==> src/rtl/gtech_lsr_bank.sv <==
// gtech_lsr_bank: clocked multi-channel S/R flag bank with filtering.
// Optional input synchroniser enabled by defining GTECH_LSR_SYNC_EN.
module gtech_lsr_bank #(
  parameter int unsigned      WIDTH    = 8,
  parameter int unsigned      PRIORITY = 0,
  parameter int unsigned      FILT     = 1,
  parameter logic [WIDTH-1:0] RST_VAL  = '0
) (
  input  logic             CP,
  input  logic             RST,
  input  logic             EN,
  input  logic [WIDTH-1:0] S,
  input  logic [WIDTH-1:0] R,
  output logic [WIDTH-1:0] Q,
  output logic [WIDTH-1:0] QN,
  output logic [WIDTH-1:0] RISE,
  output logic [WIDTH-1:0] FALL,
  output logic             ANY
);

  localparam int unsigned CW =
    (FILT < 1) ? 1 : $clog2(FILT + 1);
  localparam logic [CW-1:0] FMAX = CW'(FILT);

  if (PRIORITY > 2) begin : g_bad_pri
    $error("gtech_lsr_bank: PRIORITY must be 0, 1 or 2");
  end

  if (FILT < 1 || FILT > 15) begin : g_bad_filt
    $error("gtech_lsr_bank: FILT must be within 1..15");
  end

  logic [WIDTH-1:0] s_in;
  logic [WIDTH-1:0] r_in;

`ifdef GTECH_LSR_SYNC_EN
  logic [WIDTH-1:0] s_s1_q;
  logic [WIDTH-1:0] s_s2_q;
  logic [WIDTH-1:0] r_s1_q;
  logic [WIDTH-1:0] r_s2_q;

  // Two-flop synchroniser; resets to the inactive (high) level.
  always_ff @(posedge CP) begin
    if (RST) begin
      s_s1_q <= '1;
      s_s2_q <= '1;
      r_s1_q <= '1;
      r_s2_q <= '1;
    end else begin
      s_s1_q <= S;
      s_s2_q <= s_s1_q;
      r_s1_q <= R;
      r_s2_q <= r_s1_q;
    end
  end

  assign s_in = s_s2_q;
  assign r_in = r_s2_q;
`else
  assign s_in = S;
  assign r_in = R;
`endif

  logic [WIDTH-1:0][CW-1:0] s_cnt_q;
  logic [WIDTH-1:0][CW-1:0] s_cnt_d;
  logic [WIDTH-1:0][CW-1:0] r_cnt_q;
  logic [WIDTH-1:0][CW-1:0] r_cnt_d;
  logic [WIDTH-1:0]         s_qual;
  logic [WIDTH-1:0]         r_qual;

  // Low-run counters; a request qualifies when the
  // saturated next count reaches FILT (current sample low).
  always_comb begin
    s_cnt_d = '0;
    r_cnt_d = '0;
    s_qual  = '0;
    r_qual  = '0;
    for (int i = 0; i < WIDTH; i++) begin
      if (!s_in[i]) begin
        s_cnt_d[i] = (s_cnt_q[i] == FMAX) ?
          FMAX : s_cnt_q[i] + CW'(1);
      end
      if (!r_in[i]) begin
        r_cnt_d[i] = (r_cnt_q[i] == FMAX) ?
          FMAX : r_cnt_q[i] + CW'(1);
      end
      s_qual[i] = (s_cnt_d[i] == FMAX);
      r_qual[i] = (r_cnt_d[i] == FMAX);
    end
  end

  // Filter counters run independently of EN.
  always_ff @(posedge CP) begin
    if (RST) begin
      s_cnt_q <= '0;
      r_cnt_q <= '0;
    end else begin
      s_cnt_q <= s_cnt_d;
      r_cnt_q <= r_cnt_d;
    end
  end

  logic [WIDTH-1:0] q_q;
  logic [WIDTH-1:0] q_d;
  logic [WIDTH-1:0] rise_q;
  logic [WIDTH-1:0] fall_q;

  // Per-channel set/reset resolution.
  always_comb begin
    q_d = q_q;
    for (int i = 0; i < WIDTH; i++) begin
      unique case ({s_qual[i], r_qual[i]})
        2'b10: q_d[i] = 1'b1;
        2'b01: q_d[i] = 1'b0;
        2'b11: begin
          if (PRIORITY == 1) begin
            q_d[i] = 1'b1;
          end else if (PRIORITY == 2) begin
            q_d[i] = ~q_q[i];
          end else begin
            q_d[i] = 1'b0;
          end
        end
        default: q_d[i] = q_q[i];
      endcase
    end
  end

  // Flag state and edge pulses; disabled cycles drop requests.
  always_ff @(posedge CP) begin
    if (RST) begin
      q_q    <= RST_VAL;
      rise_q <= '0;
      fall_q <= '0;
    end else if (EN) begin
      q_q    <= q_d;
      rise_q <= q_d & ~q_q;
      fall_q <= ~q_d & q_q;
    end else begin
      rise_q <= '0;
      fall_q <= '0;
    end
  end

  assign Q    = q_q;
  assign QN   = ~q_q;
  assign RISE = rise_q;
  assign FALL = fall_q;
  assign ANY  = |q_q;

endmodule

==> config.mk <==
export PLATFORM = ihp-sg13g2
export DESIGN_NAME = gtech_lsr_bank
export DESIGN_NICKNAME = d
export VERILOG_FILES = /design/src/rtl/gtech_lsr_bank.sv
export SDC_FILE = /design/constraint.sdc
export NUM_CORES = 1
export LEC_CHECK = 0
export CORE_MARGIN = 20
export CORE_UTILIZATION = 25
export CTS_BUF_LIST = sg13g2_buf_8
export DETAILED_ROUTE_END_ITERATION = 8
export DONT_BUFFER_PORTS = 1
export HOLD_SLACK_MARGIN = 0.03
export RECOVER_POWER = 100
export SLEW_MARGIN = 15
export SYNTH_ARGS = -nofsm -noshare
export SYNTH_HDL_FRONTEND = slang
export SYNTH_SLANG_ARGS = --single-unit
==> constraint.sdc <==
create_clock -name CP -period 0.8 [get_ports CP]
set_clock_uncertainty 0.2 [all_clocks]
set_input_delay 0.24 -clock CP [delete_from_list [all_inputs] [get_ports CP]]
set_output_delay 0.24 -clock CP [all_outputs]
set_load 0.005 [all_outputs]
# Yosys cells after proc, flatten, opt, wreduce, memory -nomap -nowiden

Cells that the tools add are included.

Div/mod/pow operators: 0
$add $sub $neg: 16
Multiply operators: 0
Shift operators: 0
Bitwise operators: 5
Reductions and logical operators: 10
Order comparisons: 0
Multiplexer cells: 40
Equality and inequality tests: 24

Operators by type and width:

| cell                                                            | number |
|---|---|
| 2-bit == test, second input constant                            | 16 |
| 1-bit 2-to-1 mux                                                | 32 |
| 2-bit OR reduction                                              | 9 |
| 1-bit adder, second input constant                              | 16 |
| 8-bit AND                                                       | 2 |
| 2-bit by 1-bit == test with 1-bit output, second input constant | 8 |
| 8-bit inverter                                                  | 2 |
| 1-bit one-hot mux with 2 select lines                           | 8 |
| 8-bit OR reduction                                              | 1 |
| 1-bit inverter                                                  | 1 |

Memories: 0
Word-level logic and storage cells: 114
Input bits: 19
Output and inout bits: 33
Bits in latches: 0
Bits in read-only memories: 0
Bits in registers: 40
Bits in writable memories: 0

# Depth between registers and ports, before layout

Gate-level depths: netlist of run 1.

Depth in word-level cells: 8
Depth in mapped cells: 4
Gate-level depth less buffers: 2

# Least setup slack after synthesis of run 1

No wires, ideal clock.

Path type: input port to flip-flop
Start: input EN
End: register rise_q[2] (netlist: RISE[2])
Arrival time: 0.559 ns
Buffers on the path: 2
Path slack: -0.093 ns
Library setup time: 0.134 ns
Data required time: 0.466 ns
Stages: 4
Cell sequence: buf_8 nand2b_2 buf_8 nor4_2

Word-level cells in the longest chain between the ends: 2

RTL lines:

| what                         | RTL line | text |
|---|---|---|
| from (decl)                  | 11       | `input logic EN,` |
| 1-bit inverter (no line)     | -        |  |
| 2-bit OR reduction (no line) | -        |  |
| to (signal assigned)         | 137      | `rise_q <= q_d & ~q_q;` |
| to (decl)                    | 105      | `logic [WIDTH-1:0] rise_q;` |

Every way passes these cells.
A chain may end at the register's enable or synchronous reset.

# Worst setup path after layout of run 1

Start: register q_q[5] (netlist: Q[5])
End: output ANY

Word-level cells in the longest chain between the ends: 1

RTL lines:

| what                   | RTL line | text |
|---|---|---|
| from (decl)            | 103      | `logic [WIDTH-1:0] q_q;` |
| from (signal assigned) | 136      | `q_q <= q_d;` |
| 8-bit OR reduction     | 149      | `assign ANY = \|q_q;` |
| to (decl)              | 18       | `output logic ANY` |

Every way passes these cells.

==> out/qor.log, run 1 <==
qor: status.status finished, violations left
qor: status.violated_checks hold timing, setup timing
qor: pwr.sequential_share_of_power 0.637
qor: cells_and_area.final_nets 153
qor: cells_and_area.multiInputGateArea 528.0 um^2
qor: routing.metal2_length 2.694 mm
qor: cells_and_area.final_core_utilization 0.3971
qor: sta.timing.final.ws_setup -0.2220 ns
qor: yosys.post_synthesis_area_per_instance 21.93 um^2
qor: pwr.power-per-cell-area 1011 nW/um^2
qor: die.initial_utilization 0.2646
qor: pwr.power.combinational.fraction 0.088
qor: die.floorplan.tapcells 0
qor: cells_and_area.filler_cell_count 408
qor: pwr.ir_drop 5.526 mV
qor: die.die-width 123.8 um
qor: sta.fanout_violations 0
qor: flow_run.timing.max_cap.violations 0
qor: cells_and_area.layout.cell_area.non_filler 2633 um^2
qor: cells_and_area.ff_latch_area 1190 um^2
qor: clock_network.cts-buffers-inserted 5
qor: critical_path.critical_path_arrival 0.58 ns
qor: critical_path.worst-setup-path-type reg2out
qor: sta.finalHoldViolations 24
qor: die.core 6630 um^2
qor: yosys.synthTopCellsByCount sg13g2_dfrbpq_1, sg13g2_inv_1
qor: critical_path.worst_setup_path_end_kind output pin
qor: clock_network.cts.sink_count 24
qor: yosys.post_synth_main_area_contributors sg13g2_dfrbpq_1, sg13g2_a221oi_1, sg13g2_inv_1
qor: global_routing.grt_overflow_total 0
qor: global_routing.grt_first_pass_wirelength 6.458 mm
qor: sta.min_period_over_period 1.277
qor: pwr.proportion_of_total_power_due_to_net_switching 0.1492
qor: yosys.synthesized_instance_count 80
qor: yosys.post-synth-top-area-fraction 0.6701
qor: routing.antenna_violating_nets_post_route 0
qor: routing.detailedRoute.firstPassIterationCount 4
qor: sta.setup_repair_after_global_routing_missed_its_margin yes
qor: pwr.leakage_power_summed_over_all_cells 268.6 nW
qor: sta.final_setup_violation_count 33
qor: placed_design.placed_cells_incl_taps 121
qor: routing.wl_per_cell 34.56 um
qor: yosys.netlist_area 1755 um^2
qor: sta.worstMarginPinSlew 0.1355 ns
qor: routing.drt-initial-drc-count 27
qor: die.rows 21
qor: yosys.yosysSeqAreaShare 0.6701
qor: sta.max_freq 0.9785 GHz
qor: clock_network.cts_htree_levels 2
qor: pwr.internal-power 2.265 mW
qor: placed_design.place.port_buffers 0
qor: placed_design.dpl.hpwl 3.431 mm
qor: pwr.post-layout-total-power 2.662 mW
qor: global_routing.track_usage 0.04085
qor: routing.metal3_length 1.701 mm
qor: cells_and_area.layoutNonFillerInstCount 132
qor: global_routing.grt_pass1_vias 764
qor: die.total_die_area 15,320 um^2
qor: routing.route.final.wire_length 4.562 mm
qor: pwr.p_sw 397.0 uW
qor: clock_network.cts_tree done
qor: sta.slew-limit-headroom 0.9460
qor: routing.wl_metal4 165 um
qor: critical_path.worst_setup_path_start_kind flip-flop
qor: cells_and_area.syn2layout_area_growth 50.05%
qor: placed_design.dpl_cell_area 2041 um^2
qor: yosys.synthDominantAreaCellType sg13g2_dfrbpq_1
qor: sta.report.final.slew_viol_count 0
qor: placed_design.globalplace.congestion 0.5449
qor: hold_path.hold_path.class in2reg
qor: sta.hold_slack -0.05080 ns
qor: global_routing.grt_start_max_net_pins 18
qor: die.dieHeight 123.8 um
qor: routing.viasPerCell 5.705
qor: yosys.ys.warnings.count 1
qor: routing.route.detailed.drc 0
qor: global_routing.grt_antenna_before_repair 0
qor: clock_network.clock_insertion_delay_at_the_later_pin_of_the_skew_report 0.14 ns
qor: critical_path.cp_data_required_time 0.36 ns
qor: yosys.postSynthRegisterBits 24
qor: critical_path.critical_path.max_fanout 2
qor: yosys.yosys.cell_types.count 11
qor: clock_network.clock_tree.root_cell sg13g2_buf_8
qor: yosys.ys.flop_type sg13g2_dfrbpq_1
qor: sta.final_period_minus_worst_setup_slack 1.022 ns
qor: clock_network.clk_path_buf_depth 2
qor: cells_and_area.insertedDiodeCount 0
qor: clock_network.cts.reportedPaths.clkPinSlew 0.03 ns
qor: die.io_pins 52
qor: yosys.yosysMostFrequentCell sg13g2_dfrbpq_1
qor: pwr.p_clk_frac 0.275
qor: routing.num_vias 753
qor: cells_and_area.drive_above_1_share 0.4394
## registers in the layout, indices dropped and copies added, names as in the netlist
name  cells
FALL      8
Q         8
RISE      8
## metrics by stage
step | TNS, ns | setup WS, ns
floorplan | -1.157 | -0.08555
global placement | -1.831 | -0.1018
detailed placement | -2.396 | -0.1343
CTS | -2.455 | -0.2239
global route | -4.066 | -0.2708
finish | -2.965 | -0.2220
## routing by layer
layer / up-vias / share of wire / GRT usage
Metal5: - / 0 / 0
Metal4: 0 / 0.036 / 0.001824
Metal2: 350 / 0.59 / 0.1137
Metal1: 382 / - / -
Metal3: 21 / 0.37 / 0.05575
## layout by cell type (no fill, tap or decap), types with 4 or more instances in the layout
cell type	instances
sg13g2_nor3_2	7
sg13g2_buf_1	6
sg13g2_buf_2	5
sg13g2_nor4_2	8
sg13g2_inv_1	8
sg13g2_inv_8	4
sg13g2_dfrbpq_1	16
sg13g2_tiehi	24
sg13g2_dfrbpq_2	8
sg13g2_buf_8	18
sg13g2_nand2b_1	9
sg13g2_a221oi_1	8
## repair_timing
| action | CTS | global route |
|---|---|---|
| setup buffers | 3 | 4 |
| resized for setup | 44 | 28 |
| endpoints found under the hold margin | 24 | 24 |
| pin swaps | 7 | 10 |
| setup endpoints to repair | 35 | 38 |
## final cells by class
cell class,count,area share
Multi-Input combinational cell,36,0.2006
Sequential cell,24,0.4521
Inverter,16,0.05789
Tie cell,24,0.06616
Timing Repair Buffer,27,0.1785
Clock buffer,5,0.04480
## worst paths after layout
path / from / end / slack, ns / cells past startpoint
max: Q[5] / ANY / -0.22 / 2
min: R[0] / FALL[0] / -0.05 / 1
max reg2reg: Q[4] / RISE[4] / -0.10 / 4
min reg2reg: Q[1] / RISE[1] / 0.14 / 2
## power groups by stage
stage / clock [mW] / combinational [mW] / sequential [mW]
after floorplan: 0 / 0.0877 / 1.70
after global placement: 0 / 0.121 / 1.70
after detailed placement: 0 / 0.124 / 1.70
after CTS: 0.748 / 0.181 / 1.69
after global routing: 0.786 / 0.253 / 1.70
final: 0.733 / 0.234 / 1.69
## worst max-delay path, stage by stage (launching register included)
cell and delay (ns):
sg13g2_dfrbpq_2 0.19, sg13g2_nor4_2 0.16, sg13g2_nand2_2 0.09
## kinds of logic after synthesis
family | synth area share
simple gates | 0.1696
flops | 0.6701
buf+inv | 0.08997
compound gates | 0.06618
other cells | 0.004137
No activity file was read; power rests on OpenSTA's default activity.
==> run 2, diff against run 1 <==
Settings changed: CORE_ASPECT_RATIO set to 0.6, PLACE_DENSITY set to 0.45, SKIP_CTS_REPAIR_TIMING set to 1.
==> run 2 against run 1 <==
Effect of this change:
- the flow still finishes with violations (hold timing, setup timing)
- die area rose by 1.4%
- largest power group unchanged
- non-clock buffer count fell by 10
- setup slack improved by 0.013 ns
- largest cell class unchanged
- final area fell by 9.6%
- fmax rose by 1.3%
==> out/qor.log, run 2 (synthesized netlist as in run 1, its figures left out) <==
qor: die.rows 16 [-24%]
qor: global_routing.gr-usage-metal4 0 [-0.001824]
qor: placed_design.globalplace.congestion 0.5466 [+0.31%]
qor: placed_design.place.port_buffers 0 [unchanged]
qor: clock_network.clock_tree.root_cell sg13g2_buf_8
qor: pwr.internal-power 2.220 mW [-1.9%]
qor: sta.final_setup_violation_count 21 [-36%]
qor: cells_and_area.most-common-layout-cells sg13g2_tiehi, sg13g2_dfrbpq_1, sg13g2_buf_8
qor: clock_network.cts-buffers-inserted 5 [unchanged]
qor: die.dieHeight 104.9 um [-15%]
qor: clock_network.cts_tree done
qor: clock_network.clk_path_buf_depth 2 [unchanged]
qor: pwr.power-per-cell-area 1096 nW/um^2 [+8.4%]
qor: routing.route.final.wire_length 4.057 mm [-11%]
qor: hold_path.hold_path.class in2reg
qor: die.total_die_area 15,540 um^2 [+1.4%]
qor: sta.final_period_minus_worst_setup_slack 1.009 ns [-0.01337 ns]
qor: pwr.post-layout-total-power 2.608 mW [-2.0%]
qor: global_routing.grt_pass1_vias 693 [-9.3%]
qor: critical_path.worst_setup_path_start_kind flip-flop
qor: global_routing.grt_overflow_total 0 [unchanged]
qor: routing.antenna_violating_nets_post_route 0 [unchanged]
qor: cells_and_area.insertedDiodeCount 0 [unchanged]
qor: pwr.leakage_power_summed_over_all_cells 271.6 nW [+1.1%]
qor: flow_run.timing.max_cap.violations 0 [unchanged]
qor: pwr.ir_drop 5.140 mV [-7.0%]
qor: sta.min_period_over_period 1.261 [-0.01671]
qor: sta.fanout_violations 0 [unchanged]
qor: routing.wl_per_cell 33.25 um [-3.8%]
qor: cells_and_area.most_frequent_standard_cell_in_the_layout_excluding_fill_and_tap_cells sg13g2_tiehi
qor: critical_path.critical_path_arrival 0.57 ns [about the same]
qor: cells_and_area.filler_cell_count 412 [+0.98%]
qor: pwr.p_clk_frac 0.286 [+0.011]
qor: die.die-width 148.2 um [+20%]
qor: critical_path.cp_data_required_time 0.36 ns [about the same]
qor: die.floorplan.tapcells 0 [unchanged]
qor: global_routing.global_route_metal2_utilization 0.09055 [-0.02313]
qor: sta.finalHoldViolations 24 [unchanged]
qor: pwr.power.combinational.fraction 0.065 [-0.023]
qor: routing.detailedRoute.firstPassIterationCount 3 [-1]
qor: placed_design.placed_cells_incl_taps 117 [-3.3%]
qor: cells_and_area.drive_above_1_share 0.3689 [-0.07054]
qor: sta.hold_slack -0.05228 ns [-0.001478 ns]
qor: sta.slew-limit-headroom 0.9344 [-0.01161]
qor: global_routing.globalRoutemetal3Util 0.06168 [+0.005929]
qor: status.violated_checks hold timing, setup timing
qor: pwr.proportion_of_total_power_due_to_net_switching 0.1485 [-0.0006263]
qor: cells_and_area.ff_latch_area 1188 um^2 [-0.15%]
qor: sta.worstMarginPinSlew 0.1646 ns [+0.02911 ns]
qor: sta.timing.final.ws_setup -0.2086 ns [+0.01337 ns]
qor: clock_network.cts_htree_levels 2 [unchanged]
qor: cells_and_area.multiInputGateArea 493.5 um^2 [-6.5%]
qor: routing.drt-initial-drc-count 18 [-33%]
qor: die.core 6503 um^2 [-1.9%]
qor: sta.setup_repair_after_global_routing_missed_its_margin yes
qor: routing.num_vias 654 [-13%]
qor: global_routing.grt-busiest-layer Metal2
qor: clock_network.clock_insertion_delay_at_the_later_pin_of_the_skew_report 0.14 ns [about the same]
qor: pwr.p_sw 387.4 uW [-2.4%]
qor: placed_design.dpl.hpwl 3.277 mm [-4.5%]
qor: sta.max_freq 0.9915 GHz [+1.3%]
qor: status.status finished, violations left
qor: routing.viasPerCell 5.361 [-6.0%]
qor: cells_and_area.layoutNonFillerInstCount 122 [-7.6%]
qor: global_routing.grt_start_max_net_pins 18 [unchanged]
qor: critical_path.crit_path_cell_trace nor4_2 > nand2_2
qor: die.io_pins 52 [unchanged]
qor: pwr.sequential_share_of_power 0.649 [+0.012]
qor: critical_path.critical_path_slowest_stage_cell sg13g2_dfrbpq_2
qor: die.initial_utilization 0.2698 [+0.005169]
qor: global_routing.grt_antenna_before_repair 0 [unchanged]
qor: cells_and_area.syn2layout_area_growth 35.57%
qor: clock_network.cts.reportedPaths.clkPinSlew 0.03 ns [about the same]
qor: critical_path.worst_setup_path_end_kind output pin
qor: sta.report.final.slew_viol_count 0 [unchanged]
qor: cells_and_area.final_nets 143 [-6.5%]
qor: global_routing.grt_first_pass_wirelength 5.680 mm [-12%]
qor: global_routing.track_usage 0.03713 [-0.003719]
qor: critical_path.worst-setup-path-type reg2out
qor: critical_path.slowest_delay 0.19 ns [about the same]
qor: clock_network.cts.sink_count 24 [unchanged]
qor: critical_path.critical_path.max_fanout 2 [unchanged]
qor: routing.route.detailed.drc 0 [unchanged]
-- run 2: cell types whose count changed in the layout (fill, tap and decap cells not counted), sizes merged --
cell  change
buf      -10
-- run 2: power groups by stage --
stage                     registers, mW  clock network (mW)  logic (mW)
after global placement             1.70                   0       0.117
after CTS                          1.68               0.773       0.120
after global routing               1.70               0.823       0.187
after detailed placement           1.70                   0       0.118
after floorplan                    1.70                   0      0.0877
final                              1.69               0.746       0.169
-- run 2: per-layer routing --
layer   part of all wire  wire length, um  up-vias
Metal5                 0                0        -
Metal4           0.00049                2        0
Metal3              0.46             1864        2
Metal2              0.54             2189      288
Metal1                 -                -      364
-- run 2: worst paths after layout --
kind / from / endpoint / slack (ns) / depth (start not counted)
worst max-delay path: Q[6] / ANY / -0.21 / 2
worst min-delay path: R[0] / FALL[0] / -0.05 / 1
worst max register to register: Q[0] / FALL[0] / -0.02 / 4
worst min register to register: Q[2] / RISE[2] / 0.14 / 2
-- run 2: per-stage QoR --
step	setup TNS, ns	area (um^2)	worst slack, ns	util
after floorplan	-1.157	1950	-0.08555	-
final	-1.927	2379	-0.2086	0.3658
after global routing	-2.783	2379	-0.2567	0.3658
after detailed placement	-2.351	2010	-0.1305	0.3092
after CTS	-3.894	2128	-0.2757	0.3273
after global placement	-2.199	2010	-0.1318	0.3092
-- run 2: worst max-delay path: cells and delay by family, from the launching register on --
| kind | cells | cell delay [ns] |
|---|---|---|
| flops | 1 | 0.19 |
| simple gates | 2 | 0.23 |
-- run 2: final cells by class --
cell class                      instances  area share
Timing Repair Buffer                   17      0.1083
Clock buffer                            5     0.04958
Tie cell                               24     0.07323
Inverter                               16     0.06178
Multi-Input combinational cell         36      0.2075
Sequential cell                        24      0.4996
==> run 3, diff against run 2 <==
Settings changed: PLACE_DENSITY 0.45 to 0.42.
==> run 3 against run 2 <==
Effect of this change:
- the flow still finishes with violations (hold timing, setup timing)
- hold slack better by 0.0057 ns
- die area unchanged
- non-clock buffer count up 5
- combinational power up 7%
- sequential power about the same
==> out/qor.log, run 3 (synthesized netlist as in run 1, its figures left out) <==
qor: status.status finished, violations left
qor: status.violated_checks hold timing, setup timing
qor: sta.final_period_minus_worst_setup_slack 1.007 ns [-0.001896 ns]
qor: sta.setup_repair_after_global_routing_missed_its_margin yes
qor: pwr.leakage_power_summed_over_all_cells 269.3 nW [-0.87%]
qor: routing.wl_per_cell 32.24 um [-3.1%]
qor: critical_path.crit_path_cell_trace nor4_2 > nand2_2
qor: routing.route.final.wire_length 4.094 mm [+0.91%]
qor: sta.fanout_violations 0 [unchanged]
qor: sta.fin_tns_setup -2.040 ns [-0.1131 ns]
qor: critical_path.reg2reg_depth 4 [unchanged]
qor: routing.drt-initial-drc-count 17 [-1]
qor: die.initial_utilization 0.2698 [unchanged]
qor: routing.wl_metal4 6 um [+200%]
qor: die.total_die_area 15,540 um^2 [unchanged]
qor: critical_path.cp_data_required_time 0.36 ns [about the same]
qor: sta.report.final.slew_viol_count 0 [unchanged]
qor: critical_path.worst_setup_path_start_kind flip-flop
qor: die.die-width 148.2 um [unchanged]
qor: routing.route.detailed.drc 0 [unchanged]
qor: routing.viasPerCell 5.394 [+0.62%]
qor: global_routing.grt_overflow_total 0 [unchanged]
qor: pwr.ir_drop 5.659 mV [+10%]
qor: placed_design.dpl.hpwl 3.327 mm [+1.5%]
qor: placed_design.pre_cts_setup_slack -0.1576 ns [-0.02706 ns]
qor: cells_and_area.most_frequent_standard_cell_in_the_layout_excluding_fill_and_tap_cells sg13g2_tiehi
qor: critical_path.critical_path_arrival 0.57 ns [about the same]
qor: placed_design.place.port_buffers 0 [unchanged]
qor: hold_path.hp-start R[0]
qor: critical_path.critical_path_slowest_stage_cell sg13g2_dfrbpq_2
qor: clock_network.cts.sink_count 24 [unchanged]
qor: critical_path.worst-setup-path-type reg2out
qor: critical_path.critical_path.max_fanout 2 [unchanged]
qor: clock_network.cts.reportedPaths.clkPinSlew 0.03 ns [about the same]
qor: die.rows 16 [unchanged]
qor: sta.hold_slack -0.04656 ns [+0.005722 ns]
qor: sta.final_setup_violation_count 26 [+24%]
qor: critical_path.slowest_delay 0.19 ns [about the same]
qor: routing.num_vias 685 [+4.7%]
qor: sta.worstMarginPinSlew 0.1564 ns [-0.008225 ns]
qor: sta.timing.final.ws_setup -0.2067 ns [+0.001896 ns]
qor: critical_path.worst_setup_path_end_kind output pin
qor: sta.slew-limit-headroom 0.9376 [+0.003280]
qor: sta.min_period_over_period 1.258 [-0.002370]
qor: global_routing.grt_pass1_vias 724 [+4.5%]
qor: die.io_pins 52 [unchanged]
qor: routing.metal3_length 1.993 mm [+6.9%]
qor: cells_and_area.syn2layout_area_growth 38.06%
qor: critical_path.r2r_setup_slack -0.03 ns [about the same]
qor: routing.detailedRoute.firstPassIterationCount 4 [+1]
qor: die.core 6503 um^2 [unchanged]
qor: routing.antenna_violating_nets_post_route 0 [unchanged]
qor: cells_and_area.most-common-layout-cells sg13g2_tiehi, sg13g2_dfrbpq_1, sg13g2_buf_8
qor: die.dieHeight 104.9 um [unchanged]
qor: clock_network.cts_tree done
qor: global_routing.grt_antenna_before_repair 0 [unchanged]
qor: pwr.power-per-cell-area 1075 nW/um^2 [-1.9%]
qor: hold_path.min_delay_worst_endpoint FALL[0]
qor: cells_and_area.insertedDiodeCount 0 [unchanged]
qor: clock_network.clock_insertion_delay_at_the_later_pin_of_the_skew_report 0.14 ns [about the same]
qor: cells_and_area.ff_latch_area 1188 um^2 [unchanged]
qor: cells_and_area.drive_above_1_share 0.3543 [-0.01452]
qor: cells_and_area.multiInputGateArea 486.3 um^2 [-1.5%]
qor: critical_path.regToRegEndpoint Q[0]
qor: placed_design.globalplace.congestion 0.5524 [+1.1%]
qor: clock_network.cts_htree_levels 2 [unchanged]
qor: clock_network.clk_path_buf_depth 2 [unchanged]
qor: global_routing.grt_first_pass_wirelength 5.925 mm [+4.3%]
qor: hold_path.hold_path_depth 1 [unchanged]
qor: routing.top_signal_layer_used Metal4
qor: global_routing.track_usage 0.03719 [+0.00006548]
qor: cells_and_area.filler_cell_count 407 [-1.2%]
qor: critical_path.reg2reg_from Q[0]
qor: flow_run.timing.max_cap.violations 0 [unchanged]
qor: clock_network.clock_tree.root_cell sg13g2_buf_8
qor: hold_path.hold_path.class in2reg
qor: die.floorplan.tapcells 0 [unchanged]
qor: routing.metal2_length 2.094 mm [-4.3%]
qor: sta.finalHoldViolations 24 [unchanged]
qor: sta.max_freq 0.9933 GHz [+0.19%]
qor: global_routing.grt_start_max_net_pins 18 [unchanged]
qor: cells_and_area.final_nets 148 [+3.5%]
qor: clock_network.cts-buffers-inserted 5 [unchanged]
[run 3: cell count changes in the layout (fill, tap and decap cells not counted), moves of 2 or more]
cell,before,now
sg13g2_buf_8,11,14
sg13g2_inv_4,1,3
sg13g2_buf_1,3,7
sg13g2_buf_4,4,1
sg13g2_inv_8,4,2
[run 3: worst max-delay path: cells and delay by family, from the launching register on]
family	cells	cell delay [ns]
AND/OR/NAND/NOR	2	0.24
flip-flops	1	0.19
[run 3: cell type report]
cell class,count,area share
repair buffers,22,0.1333
multi-input cells,36,0.2007
inverters,16,0.05468
tie cells,24,0.07191
clock buffers,5,0.04869
flip-flops and latches,24,0.4906
[run 3: per-stage QoR]
stage | utilization | total power [mW] | hold WS (ns) | std cells | area (um^2)
6_report | 0.3725 | 2.604 | -0.04656 | 127 | 2422
5_1_grt | 0.3725 | 2.695 | -0.05842 | 127 | 2422
4_1_cts | 0.3312 | 2.563 | -0.05602 | 126 | 2154
3_5_place_dp | 0.3131 | 1.819 | 0.09607 | 121 | 2036
3_3_place_gp | 0.3131 | 1.817 | 0.09553 | 121 | 2036
2_1_floorplan | - | 1.786 | 0.07437 | 103 | 1950
[run 3: worst max path at each step]
stage,slack [ns],depth (start not counted),endpoint,startpoint
floorplan,-0.09,4,RISE[2],EN
detailed placement,-0.16,3,Q[7],Q[7]
global placement,-0.13,3,RISE[4],RST
finish,-0.21,2,ANY,Q[7]
CTS,-0.27,2,ANY,Q[0]
global route,-0.25,2,ANY,Q[6]
[run 3: metal layers]
layer,up-vias,GRT usage
Metal5,-,0
Metal1,372,-
Metal2,309,0.08443
Metal3,4,0.06645
Metal4,0,0
[run 3: power breakdown]
group | switching [mW] | internal, mW
Combinational | 0.0865 | 0.0937
Sequential | 0.0161 | 1.68
Clock | 0.271 | 0.460
